## src/rtl/mem_arbiter.sv

```systemverilog
// Two-port arbiter for the unified instruction/data memory.
// Serialises core and loader accesses and applies the fixed read latency.
module mem_arbiter #(
    parameter int MEM_LAT  = 2,
    parameter bit PRIORITY = 1'b0
) (
    input  logic        clk,
    input  logic        rst,
    input  logic        c_req,
    input  logic        c_we,
    input  logic [31:0] c_addr,
    input  logic [31:0] c_wdata,
    input  logic [3:0]  c_wstrb,
    output logic        c_gnt,
    output logic        c_done,
    output logic [31:0] c_rdata,
    input  logic        d_req,
    input  logic        d_we,
    input  logic [31:0] d_addr,
    input  logic [31:0] d_wdata,
    input  logic [3:0]  d_wstrb,
    output logic        d_gnt,
    output logic        d_done,
    output logic [31:0] d_rdata,
    output logic        mem_en,
    output logic        mem_we,
    output logic [31:0] mem_addr,
    output logic [31:0] mem_wdata,
    output logic [3:0]  mem_wstrb,
    input  logic [31:0] mem_rdata
);

    typedef enum logic [1:0] {IDLE, ISSUE, WAIT, RESP} state_t;

    state_t      state;
    state_t      state_nxt;
    logic [3:0]  cnt;
    logic        owner;
    logic        rr_last;
    logic        lat_we;
    logic [31:0] lat_addr;
    logic [31:0] lat_wdata;
    logic [3:0]  lat_wstrb;
    logic        grant;
    logic        win;

    // win: 0 selects the core, 1 selects the loader
    always_comb begin
        win = 1'b0;
        unique case (1'b1)
            c_req && !d_req: win = 1'b0;
            d_req && !c_req: win = 1'b1;
            default:         win = PRIORITY ? 1'b0 : ~rr_last;
        endcase
    end

    assign grant = (state == IDLE) && (c_req || d_req) && !rst;

    always_ff @(posedge clk) begin
        if (rst) state <= IDLE;
        else     state <= state_nxt;
    end

    always_comb begin
        state_nxt = state;
        unique case (state)
            IDLE:    if (grant) state_nxt = ISSUE;
            ISSUE:   state_nxt = (MEM_LAT == 1) ? RESP : WAIT;
            WAIT:    if (cnt == 4'd1) state_nxt = RESP;
            RESP:    state_nxt = IDLE;
            default: state_nxt = IDLE;
        endcase
    end

    always_ff @(posedge clk) begin
        if (rst) begin
            cnt       <= '0;
            owner     <= 1'b0;
            rr_last   <= 1'b1;
            lat_we    <= 1'b0;
            lat_addr  <= '0;
            lat_wdata <= '0;
            lat_wstrb <= '0;
        end else begin
            if (grant) begin
                owner     <= win;
                lat_we    <= win ? d_we    : c_we;
                lat_addr  <= win ? d_addr  : c_addr;
                lat_wdata <= win ? d_wdata : c_wdata;
                lat_wstrb <= win ? d_wstrb : c_wstrb;
            end
            if (state == ISSUE)     cnt <= 4'(MEM_LAT - 1);
            else if (state == WAIT) cnt <= cnt - 4'd1;
            if (state == RESP)      rr_last <= owner;
        end
    end

    // Strobes are suppressed while rst is high so an abandoned access never completes
    always_comb begin
        c_gnt   = 1'b0;
        d_gnt   = 1'b0;
        c_done  = 1'b0;
        d_done  = 1'b0;
        c_rdata = '0;
        d_rdata = '0;
        mem_en  = 1'b0;
        mem_we  = 1'b0;
        if (grant) begin
            c_gnt = ~win;
            d_gnt = win;
        end
        if (state == RESP && !rst) begin
            c_done = ~owner;
            d_done = owner;
            if (!lat_we && !owner) c_rdata = mem_rdata;
            if (!lat_we && owner)  d_rdata = mem_rdata;
        end
        if (state == ISSUE && !rst) begin
            mem_en = 1'b1;
            mem_we = lat_we;
        end
    end

    assign mem_addr  = lat_addr;
    assign mem_wdata = lat_wdata;
    assign mem_wstrb = lat_wstrb;

endmodule

```

## config.mk

```make
export PLATFORM = asap7
export DESIGN_NAME = mem_arbiter
export DESIGN_NICKNAME = d
export VERILOG_FILES = /design/src/rtl/mem_arbiter.sv
export SDC_FILE = /design/constraint.sdc
export NUM_CORES = 1
export LEC_CHECK = 0
export ABC_AREA = 1
export BUFFER_PORTS_ARGS = -buffer_cell BUFx3_ASAP7_75t_R
export CAP_MARGIN = 15
export CELL_PAD_IN_SITES_DETAIL_PLACEMENT = 0
export CELL_PAD_IN_SITES_GLOBAL_PLACEMENT = 1
export CORE_MARGIN = 1.5
export CORE_UTILIZATION = 34
export CORNER = TC
export CTS_BUF_LIST = BUFx8_ASAP7_75t_R
export CTS_CLUSTER_SIZE = 8
export DETAILED_ROUTE_END_ITERATION = 6
export PLACE_DENSITY_LB_ADDON = 0.1
export SYNTH_ARGS = -nofsm -noshare
export SYNTH_HDL_FRONTEND = slang
export SYNTH_SLANG_ARGS = --single-unit
```

## constraint.sdc

```tcl
# times in ps, capacitances in fF
create_clock -name clk -period 230 [get_ports clk]
set_input_delay 11.5 -clock clk [delete_from_list [all_inputs] [get_ports clk]]
set_output_delay 11.5 -clock clk [all_outputs]
set_load 1 [all_outputs]
```

==> impl_results.rst, run 1 <==
.. list-table::
   :header-rows: 1

   * - Metric
     - Value
   * - Status
     - finished with violations
   * - Violated checks
     - setup timing
   * - Post-place instance area
     - 121 µm²
   * - Number of nets in the final layout
     - 1431
   * - Routed Antenna Nets
     - 0
   * - Average instance area after synthesis
     - 0.112 µm²
   * - Clock slew at the register clock pins of the worst setup and hold paths
     - 18 ps
   * - Overall overflow remaining after global route
     - 0
   * - Max clock buf depth
     - 2
   * - Pre-CTS worst setup slack
     - 6.36 ps
   * - Worst setup path class
     - reg -> out
   * - Worst-skew pair later-pin latency
     - 54 ps
   * - CTS tree
     - built
   * - # DRC
     - 0
   * - Signal arrival time at the worst endpoint
     - 252 ps
   * - Startpoint of the most critical setup path
     - state[0]
   * - Number of violations reported at the end of detailed-routing iteration 0
     - 56
   * - Wire length on M2
     - 1.21 mm
   * - #FFs+latches synth
     - 77
   * - Synth async-reset ratio
     - 0
   * - Die Span Y
     - 19.5 µm
   * - Max Clock Freq
     - 3800 MHz
   * - WL final
     - 2.98 mm
   * - Total of buffers placed on input and output ports
     - 311
   * - Yosys warning total
     - 1
   * - Number of vias after detailed routing
     - 8521
   * - Total count of max-transition violations in the final report
     - 0
   * - Site Rows
     - 60
   * - Worst hold path startpoint
     - d_wdata[21]
   * - Routability congestion estimate
     - 0.525
   * - Min-delay worst type
     - in -> reg
   * - Required arrival time at the worst endpoint
     - 219 ps
   * - Aggregate negative setup slack
     - -2222 ps
   * - Dominant register cell in the synthesized netlist
     - DFFHQNx1_ASAP7_75t_R
   * - Standard cell core area
     - 266 µm²
   * - Width of the die
     - 19.5 µm
   * - RSZ-0062 raised after global routing
     - yes
   * - Sw Pwr
     - 0.000574 W
   * - Worst clock skew
     - 2.77 ps
   * - Headroom to the max-slew limit
     - 0.403
   * - Placed wire-length estimate after detailed placement
     - 2.18 mm
   * - Endpoint class of the critical path
     - primary output
   * - GRT Overall Usage
     - 0.0897
   * - Tmin final
     - 263 ps
   * - Sequential cell area in the final layout
     - 22.5 µm²
   * - Post-synthesis cell type count
     - 23
   * - Worst vdd rail ir drop
     - 5.21 mV
   * - Routed M4 length
     - 344 µm
   * - Clock sink count
     - 77
   * - Power Density
     - 10900 nW/µm²
   * - Total count of hold-check failures in the final report
     - 0
   * - Number of vias per cell
     - 6.17
   * - Largest net degree at the start of global routing
     - 50
   * - Final antenna diode count
     - 0
   * - Wire length of the first global-routing pass
     - 4.39 mm
   * - Routed WL per cell
     - 2.15 µm
   * - Ratio of final minimum period to clock period
     - 1.14
   * - Inserted Clock Buffers
     - 9
   * - Final setup viols
     - 112
   * - DR WL M3
     - 1.29 mm
   * - Slew of the pin with the lowest slew margin
     - 191 ps
   * - H-Tree Level Count
     - 3
   * - Cell area after synthesis
     - 92.3 µm²
   * - Total internal power
     - 0.000950 W
   * - Number of placed I/O pins
     - 312
   * - Gate Count Post-Synth
     - 822
   * - Proportion of power drawn by flip-flops and latches
     - 0.312
   * - Number of detailed-route iterations in the first pass
     - 3
   * - Clock Power Share
     - 0.206
   * - Post-Synthesis Net Count
     - 996
   * - Multi-input logic area
     - 53.9 µm²
   * - Post-layout instance area
     - 140 µm²
   * - Kind of start point of the critical path
     - flip-flop
   * - Clock tree root driver cell
     - BUFx8_ASAP7_75t_R
   * - Starting Density
     - 0.347
   * - Fill cell total of the finished layout
     - 1518
   * - Die Area
     - 379 µm²
   * - Leakage power
     - 140 nW
   * - PnR Total Power
     - 0.00152 W
   * - Worst R2R Start
     - state[1]
   * - Power share of the combinational group
     - 0.482
   * - Synth-to-Final Area Change
     - 51.4%
   * - Vias in the first global route
     - 7709
   * - Fraction of power spent switching nets
     - 0.377
   * - Setup WS post-layout
     - -33.2 ps
   * - Share of cells above drive strength 1
     - 0.425
   * - Max-cap check violation count
     - 0
   * - Sequential cell area fraction in the yosys report
     - 0.243
   * - Critical-path maximum fanout
     - 9
   * - Top Metal Used
     - M5
Yosys cell counts (2+ instances only):
cell,number,area share
DFFHQNx1_ASAP7_75t_R,77,0.24
NOR3x1_ASAP7_75t_R,70,0.12
AOI21x1_ASAP7_75t_R,144,0.18
BUFx6f_ASAP7_75t_R,2,0.0032
AND3x1_ASAP7_75t_R,71,0.067
BUFx3_ASAP7_75t_R,9,0.0085
BUFx12f_ASAP7_75t_R,7,0.020
OR3x1_ASAP7_75t_R,2,0.0019
AO21x1_ASAP7_75t_R,2,0.0019
NOR2x1_ASAP7_75t_R,11,0.010
INVx2_ASAP7_75t_R,3,0.0019
OAI21x1_ASAP7_75t_R,141,0.18
OA21x2_ASAP7_75t_R,3,0.0033
BUFx2_ASAP7_75t_R,57,0.045
INVx1_ASAP7_75t_R,215,0.10
worst max-delay path: stages (launching register included):
cell and delay (ps):
DFFHQNx1_ASAP7_75t_R 59, OR3x2_ASAP7_75t_R 49, INVx4_ASAP7_75t_R 20, BUFx6f_ASAP7_75t_R 24, AND3x1_ASAP7_75t_R 25, BUFx3_ASAP7_75t_R 18
worst paths after layout:
| check | slack (ps) | to | depth (start not counted) |
|---|---|---|---|
| max | -33 | d_rdata[6] | 5 |
| min | 2 | mem_wdata[21] | 5 |
| max reg2reg | -6 | mem_wdata[23] | 8 |
| min reg2reg | 63 | mem_addr[20] | 3 |
metal layers:
| layer | vias up | track usage |
|---|---|---|
| M7 | - | 0 |
| M6 | 0 | 0 |
| M5 | 0 | 0.0270 |
| M4 | 136 | 0.0495 |
| M3 | 482 | 0.158 |
| M2 | 4424 | 0.208 |
| M1 | 3479 | - |
flip-flops by register name (all words and copies together) (netlist names):
name       flops
mem_addr      32
mem_wdata     32
cnt            4
mem_wstrb      4
state          2
lat_we         1
owner          1
rr_last        1
layout make-up:
cell class                      instances  area share
Timing Repair Buffer                  498       0.343
Clock inverter                          7     0.00449
Clock buffer                            9      0.0113
Timing Repair inverter                  1    0.000522
Inverter                              219      0.0694
Multi-Input combinational cell        451       0.386
Tap cell                              120      0.0250
Sequential cell                        77       0.161
cells in the final DEF, fill, tap and decap left out, drive strengths merged:
cell,Yosys,routed
BUF,75,507
INV,219,227
AOI21,144,144
OAI21,141,141
DFFHQN,77,77
AND3,71,71
NOR3,70,70
NOR2,12,12
OA21,3,3
OR3,2,2
AO21,2,2
NAND2,2,2
AND2,1,1
OR4,1,1
XOR2,1,1
AND4,1,1
kinds of logic after synthesis:
group	share of synthesized area
buffers and inverters	0.181
AOI/OAI and AO/OA	0.365
and+or+nand+nor	0.208
DFF	0.243
xor gates and xnor gates	0.00174
power groups by stage:
stage                     combinational (W)  clock (W)  sequential (W)
after floorplan                    0.000429          0        0.000485
after global placement             0.000593          0        0.000490
after detailed placement           0.000592          0        0.000491
after CTS                          0.000656   0.000321        0.000475
after global routing               0.000770   0.000332        0.000476
final                              0.000735   0.000315        0.000475
what timing repair did:
item                       4_1_cts  5_1_grt
hold buffers                   113        0
hold endpoints to repair        69        0
setup buffers                   12        9
setup endpoints to repair       70      138
gates cloned                     7       11
gates resized for setup         31       66
pin swaps                        2       34
metrics by stage:
stage / utilization / hold WS [ps] / instances
2_1_floorplan: - / 34.8 / 822
3_3_place_gp: 0.455 / 53.1 / 1217
3_5_place_dp: 0.455 / 53.2 / 1217
4_1_cts: 0.504 / 0.190 / 1363
5_1_grt: 0.526 / 0.696 / 1382
6_report: 0.526 / 2.03 / 1382
No activity file was read; power rests on OpenSTA's default activity.
==> run 2, diff against run 1 <==
Settings changed: ABC_AREA 1 to unset, CORE_UTILIZATION 34 to 30, SLEW_MARGIN set to 5.
==> run 2 against run 1 <==
Effect of this change: the run still ends with setup timing unresolved; clock skew fell by 0.47 ps; die area decreased by 16%; combinational power fell by 23%; core utilization fell by 2.2 points; via count is 25% lower; critical path depth increased by 1; final area decreased by 22%; first-iteration DRC count grew to 2.6 times the previous value; non-clock buffer count is 126 lower; synthesized cell count down 29%; register-to-register slack worse by 41 ps; count of clock-buffer cells in the layout is the same; critical path type unchanged; critical endpoint is now d_rdata[3].
==> impl_results.rst, run 2 <==
.. list-table::
   :header-rows: 1

   * - Metric
     - Value
   * - Cell type with the largest total area after synthesis
     - DFFHQNx1_ASAP7_75t_R
   * - Wire length of the first global-routing pass
     - 3.60 mm
   * - Starting Density
     - 0.306
   * - Final setup viols
     - 138
   * - Routed WL per cell
     - 2.31 µm
   * - Dominant cells by area after synthesis
     - DFFHQNx1_ASAP7_75t_R 34%, AND2x2_ASAP7_75t_R 14%, OA211x2_ASAP7_75t_R 12%, AO21x1_ASAP7_75t_R 9.6%, NAND2x1_ASAP7_75t_R 9.1%
   * - Placed Cells
     - 983
   * - RSZ-0062 raised after global routing
     - yes
   * - Kind of start point of the critical path
     - flip-flop
   * - Post-synth top cells
     - 105 x AND2x2_ASAP7_75t_R, 79 x INVx1_ASAP7_75t_R, 77 x DFFHQNx1_ASAP7_75t_R
   * - Required arrival time at the worst endpoint
     - 219 ps
   * - Max-cap check violation count
     - 0
   * - Synth-to-Final Area Change
     - 64.3%
   * - Total count of max-transition violations in the final report
     - 0
   * - Commonest non-fill, non-tap cells in the layout
     - 294 x BUFx3_ASAP7_75t_R, 79 x INVx1_ASAP7_75t_R, 76 x DFFHQNx1_ASAP7_75t_R, 75 x AND2x2_ASAP7_75t_R, 73 x AO21x1_ASAP7_75t_R
   * - Number of nets in the final layout
     - 1093
   * - Register-to-register path setup slack
     - -46 ps
   * - Total of buffers placed on input and output ports
     - 311
   * - Post-Synthesis Net Count
     - 760
   * - Ratio of final minimum period to clock period
     - 1.26
   * - Cell area after synthesis
     - 66.4 µm²
   * - Max clock buf depth
     - 2
   * - Worst clock skew
     - 2.31 ps
   * - Routability congestion estimate
     - 0.551
   * - Leakage power
     - 132 nW
   * - Standard cell core area
     - 217 µm²
   * - Overall overflow remaining after global route
     - 0
   * - Routed Antenna Nets
     - 0
   * - Fin util
     - 0.504
   * - Clock tree root driver cell
     - BUFx8_ASAP7_75t_R
   * - WL final
     - 2.39 mm
   * - Sequential cell area fraction in the yosys report
     - 0.338
   * - Pre-CTS worst setup slack
     - -9.45 ps
   * - Headroom to the max-slew limit
     - 0.611
   * - Max Clock Freq
     - 3450 MHz
   * - Most numerous cell in the Yosys netlist
     - AND2x2_ASAP7_75t_R
   * - Largest net degree at the start of global routing
     - 74
   * - Worst hold stages
     - 3
   * - Clock sink count
     - 77
   * - Total count of hold-check failures in the final report
     - 0
   * - #FFs+latches synth
     - 77
   * - Critical-path maximum fanout
     - 17
   * - Setup WS post-layout
     - -59.8 ps
   * - Worst-skew pair later-pin latency
     - 53 ps
   * - Most common library cell in the layout ignoring fill and taps
     - BUFx3_ASAP7_75t_R
   * - Number of violations reported at the end of detailed-routing iteration 0
     - 146
   * - Vias in the first global route
     - 6502
   * - Width of the die
     - 17.9 µm
   * - Die Span Y
     - 17.9 µm
   * - Area share of the largest cell type after synthesis
     - 0.338
   * - H-Tree Level Count
     - 3
   * - Dominant register cell in the synthesized netlist
     - DFFHQNx1_ASAP7_75t_R
   * - Clock slew at the register clock pins of the worst setup and hold paths
     - 18 ps
   * - Number of vias per cell
     - 6.23
   * - Share of cells above drive strength 1
     - 0.628
   * - Min-delay worst type
     - in -> reg
   * - Fill cell total of the finished layout
     - 1173
   * - Status
     - finished with violations
   * - Worst hold-check slack
     - 3.70 ps
   * - Average instance area after synthesis
     - 0.113 µm²
   * - Post-synthesis cell type count
     - 22
   * - # DRC
     - 0
   * - Number of vias after detailed routing
     - 6426
   * - Site Rows
     - 54
   * - Gate Count Post-Synth
     - 586
   * - Yosys warning total
     - 1
   * - Worst vdd rail ir drop
     - 3.58 mV
   * - Slew of the pin with the lowest slew margin
     - 124 ps
   * - Synth async-reset ratio
     - 0
   * - Placed wire-length estimate after detailed placement
     - 1.78 mm
   * - FF-to-FF path depth
     - 9
   * - Signal arrival time at the worst endpoint
     - 278 ps
   * - Inserted Clock Buffers
     - 9
   * - Violated checks
     - setup timing
   * - Final antenna diode count
     - 0
   * - Die Area
     - 319 µm²
   * - Non-filler cells, final
     - 1031
   * - Worst setup path class
     - reg -> out
   * - GRT Overall Usage
     - 0.0890
   * - Endpoint class of the critical path
     - primary output
   * - Number of placed I/O pins
     - 312
   * - Number of detailed-route iterations in the first pass
     - 4
   * - Tmin final
     - 290 ps
   * - Power Density
     - 12600 nW/µm²
   * - CTS tree
     - built
## run 2: critical path: stages, from the launching register on
cell and delay, ps:
DFFHQNx2_ASAP7_75t_R 63, BUFx3_ASAP7_75t_R 29, OR3x1_ASAP7_75t_R 35, NOR2x1_ASAP7_75t_R 20
BUFx6f_ASAP7_75t_R 28, AND3x1_ASAP7_75t_R 28, BUFx3_ASAP7_75t_R 19
## run 2: path summary, 6_finish.rpt
check                  start       endpoint
setup / recovery    state[0]     d_rdata[3]
hold / removal    d_addr[12]   mem_addr[12]
setup reg to reg    state[0]  mem_wdata[21]
hold reg to reg       cnt[0]         cnt[0]
## run 2: final cells by class
| cell class | count | area, µm² | share of cell area |
|---|---|---|---|
| repair buffers | 372 | 39.8 | 0.365 |
| multi-input cells | 379 | 38.1 | 0.350 |
| flip-flops and latches | 77 | 22.5 | 0.206 |
| inverters | 80 | 3.57 | 0.0328 |
| well taps | 108 | 3.15 | 0.0289 |
| clock buffers | 9 | 1.57 | 0.0144 |
| clock inverters | 6 | 0.394 | 0.00361 |
## run 2: cell families after synthesis
group | after synthesis | share of synthesized area
AO/OA/AOI/OAI | 149 | 0.231
adder cells (fa/ha/maj) | 2 | 0.00396
AND/OR/NAND/NOR | 227 | 0.300
flip-flops | 77 | 0.338
buffers and inverters | 130 | 0.124
XOR/XNOR | 1 | 0.00242
## run 2: power by group
part           total (W)  internal [W]  switching, W
combinational   0.000566      0.000352      0.000214
sequential      0.000520      0.000480     0.0000404
clock           0.000291      0.000141      0.000149
## run 2: what timing repair did
item                       CTS  global route
pin swaps                   92            17
setup buffers               11            10
hold endpoints to repair     3             1
resized for setup          132            32
setup endpoints to repair  135           138
gates cloned                15             0
hold buffers                 2             1
## run 2: routing by layer
layer	global-route usage	up-vias	routed length, µm
M2	0.170	3148	804
M6	0	0	0
M3	0.163	472	1050
M5	0.0591	0	264
M1	-	2569	-
M4	0.0484	237	270
M7	0	-	0
## run 2: stage by stage
| stage | total power [W] | setup TNS, ps | area (µm²) |
|---|---|---|---|
| 2_1_floorplan | 0.000821 | -1012 | 66.6 |
| 6_report | 0.00138 | -6211 | 109 |
| 5_1_grt | 0.00143 | -7233 | 109 |
| 3_3_place_gp | 0.000991 | -423 | 95.6 |
| 3_5_place_dp | 0.000995 | -532 | 95.6 |
| 4_1_cts | 0.00137 | -4936 | 107 |
==> run 3, diff against run 2 <==
Settings changed: CORE_MARGIN 1.5 to 0.75.
==> run 3 against run 2 <==
Effect of this change: the flow still finishes with violations (setup timing); via count down 0.11%; critical path depth did not move; largest power group unchanged; sequential share of layout area up 0.72 points; largest cell class unchanged.
==> impl_results.rst, run 3 (synthesized netlist as in run 2, its figures left out) <==
.. list-table::
   :header-rows: 1

   * - Metric
     - Value
   * - Max-cap check violation count
     - 0
   * - Worst reg2reg endpoint
     - mem_addr[23]
   * - Wire length of the first global-routing pass
     - 3.13 mm
   * - Tmin final
     - 287 ps
   * - Number of detailed-route iterations in the first pass
     - 3
   * - Number of placed I/O pins
     - 312
   * - Clock tree root driver cell
     - BUFx8_ASAP7_75t_R
   * - Number of vias after detailed routing
     - 6419
   * - Final setup viols
     - 138
   * - Die Span Y
     - 16.4 µm
   * - Fin util
     - 0.487
   * - Inserted Clock Buffers
     - 9
   * - Total of buffers placed on input and output ports
     - 311
   * - Pre-CTS worst setup slack
     - -6.32 ps
   * - Commonest non-fill, non-tap cells in the layout
     - 327 x BUFx3_ASAP7_75t_R, 105 x AND2x2_ASAP7_75t_R, 79 x INVx1_ASAP7_75t_R, 76 x DFFHQNx1_ASAP7_75t_R, 73 x AO21x1_ASAP7_75t_R
   * - Max clock buf depth
     - 2
   * - Site Rows
     - 54
   * - Startpoint of the most critical setup path
     - state[0]
   * - Required arrival time at the worst endpoint
     - 219 ps
   * - Critical-path maximum fanout
     - 7
   * - # DRC
     - 0
   * - Routed WL per cell
     - 2.04 µm
   * - Standard cell core area
     - 217 µm²
   * - Min-delay worst type
     - in -> reg
   * - Clock sink count
     - 77
   * - Headroom to the max-slew limit
     - 0.719
   * - Clock slew at the register clock pins of the worst setup and hold paths
     - 16 ps
   * - Final antenna diode count
     - 0
   * - Routability congestion estimate
     - 0.573
   * - Fill cell total of the finished layout
     - 1138
   * - Number of nets in the final layout
     - 1097
   * - Worst vdd rail ir drop
     - 4.16 mV
   * - Aggregate negative setup slack
     - -5683 ps
   * - FF-to-FF path depth
     - 10
   * - Die Area
     - 268 µm²
   * - Vias in the first global route
     - 6417
   * - Total count of hold-check failures in the final report
     - 0
   * - Slew of the pin with the lowest slew margin
     - 89.9 ps
   * - Worst R2R Start
     - state[1]
   * - Kind of start point of the critical path
     - flip-flop
   * - CTS tree
     - built
   * - GRT Overall Usage
     - 0.0918
   * - Max Clock Freq
     - 3490 MHz
   * - Violated checks
     - setup timing
   * - Routed Antenna Nets
     - 0
   * - Total count of max-transition violations in the final report
     - 0
   * - Starting Density
     - 0.306
   * - H-Tree Level Count
     - 3
   * - Worst hold-check slack
     - 3.66 ps
   * - Number of vias per cell
     - 6.20
   * - RSZ-0062 raised after global routing
     - yes
   * - Placed wire-length estimate after detailed placement
     - 1.53 mm
   * - WL final
     - 2.11 mm
   * - Overall overflow remaining after global route
     - 0
   * - Worst setup path class
     - reg -> out
   * - Leakage power
     - 121 nW
   * - Power Density
     - 13000 nW/µm²
   * - Synth-to-Final Area Change
     - 58.8%
   * - Most common library cell in the layout ignoring fill and taps
     - BUFx3_ASAP7_75t_R
   * - Non-filler cells, final
     - 1036
   * - Ratio of final minimum period to clock period
     - 1.25
   * - Register-to-register path setup slack
     - -42 ps
   * - Worst-skew pair later-pin latency
     - 53 ps
   * - Number of violations reported at the end of detailed-routing iteration 0
     - 102
   * - Endpoint class of the critical path
     - primary output
   * - Capture point of the worst path
     - d_rdata[8]
   * - Worst clock skew
     - 2.75 ps
   * - Status
     - finished with violations
   * - Largest net degree at the start of global routing
     - 74
   * - Share of cells above drive strength 1
     - 0.633
   * - Setup WS post-layout
     - -56.7 ps
   * - Width of the die
     - 16.4 µm
   * - Signal arrival time at the worst endpoint
     - 275 ps
   * - Placed Cells
     - 983
run 3: cell types whose count changed in the layout (fill, tap and decap cells not counted), sizes merged:
cell  before  now
BUF      381  385
INV       86   87
run 3: layout make-up:
| class | instances | area (µm²) | area share |
|---|---|---|---|
| well taps | 108 | 3.15 | 0.0299 |
| repair buffers | 376 | 37.7 | 0.358 |
| inverters | 80 | 3.57 | 0.0339 |
| flip-flops and latches | 77 | 22.5 | 0.213 |
| clock buffers | 9 | 1.57 | 0.0149 |
| clock inverters | 7 | 0.525 | 0.00498 |
| multi-input cells | 379 | 36.3 | 0.345 |
run 3: timing repair:
action	4_1_cts	5_1_grt
setup buffers	9	11
pin swaps	12	31
endpoints found under the hold margin	3	0
setup endpoints to repair	127	139
gates cloned	13	6
hold buffers	3	0
resized for setup	53	48
run 3: power breakdown:
group / switching [W] / leakage (nW) / internal (W)
Clock: 0.000154 / 2.71 / 0.000145
Sequential: 0.0000398 / 17.4 / 0.000479
Combinational: 0.000210 / 101 / 0.000342
Total: 0.000404 / 121 / 0.000967
run 3: through the flow:
step                cell area, µm²  power (W)
CTS                            102    0.00134
finish                         105    0.00137
global route                   105    0.00142
detailed placement            95.2   0.000982
floorplan                     66.6   0.000821
global placement              95.2   0.000981
run 3: layer usage:
layer	global-route usage	up-vias	routed length, µm
M7	0	-	0
M4	0.0433	210	200
M1	-	2578	-
M3	0.171	433	929
M5	0.0491	0	194
M6	0	0	0
M2	0.189	3198	783
run 3: worst min path at each step:
| stage | slack (ps) | cells past startpoint | startpoint | to |
|---|---|---|---|---|
| finish | 4 | 4 | c_req | state[0] |
| global route | 0.9 | 3 | d_addr[10] | mem_addr[10] |
| CTS | 2 | 4 | c_req | state[0] |
| detailed placement | 36 | 2 | rst | owner |
| global placement | 37 | 2 | rst | owner |
| floorplan | 31 | 2 | rst | cnt[0] |
run 3: critical path, cell delays in order, from the launching register on:
cell and delay, ps:
DFFHQNx2_ASAP7_75t_R 65, BUFx6f_ASAP7_75t_R 23, OR3x1_ASAP7_75t_R 36, NOR2x2_ASAP7_75t_R 26, BUFx6f_ASAP7_75t_R 26, AND3x1_ASAP7_75t_R 26
BUFx3_ASAP7_75t_R 18
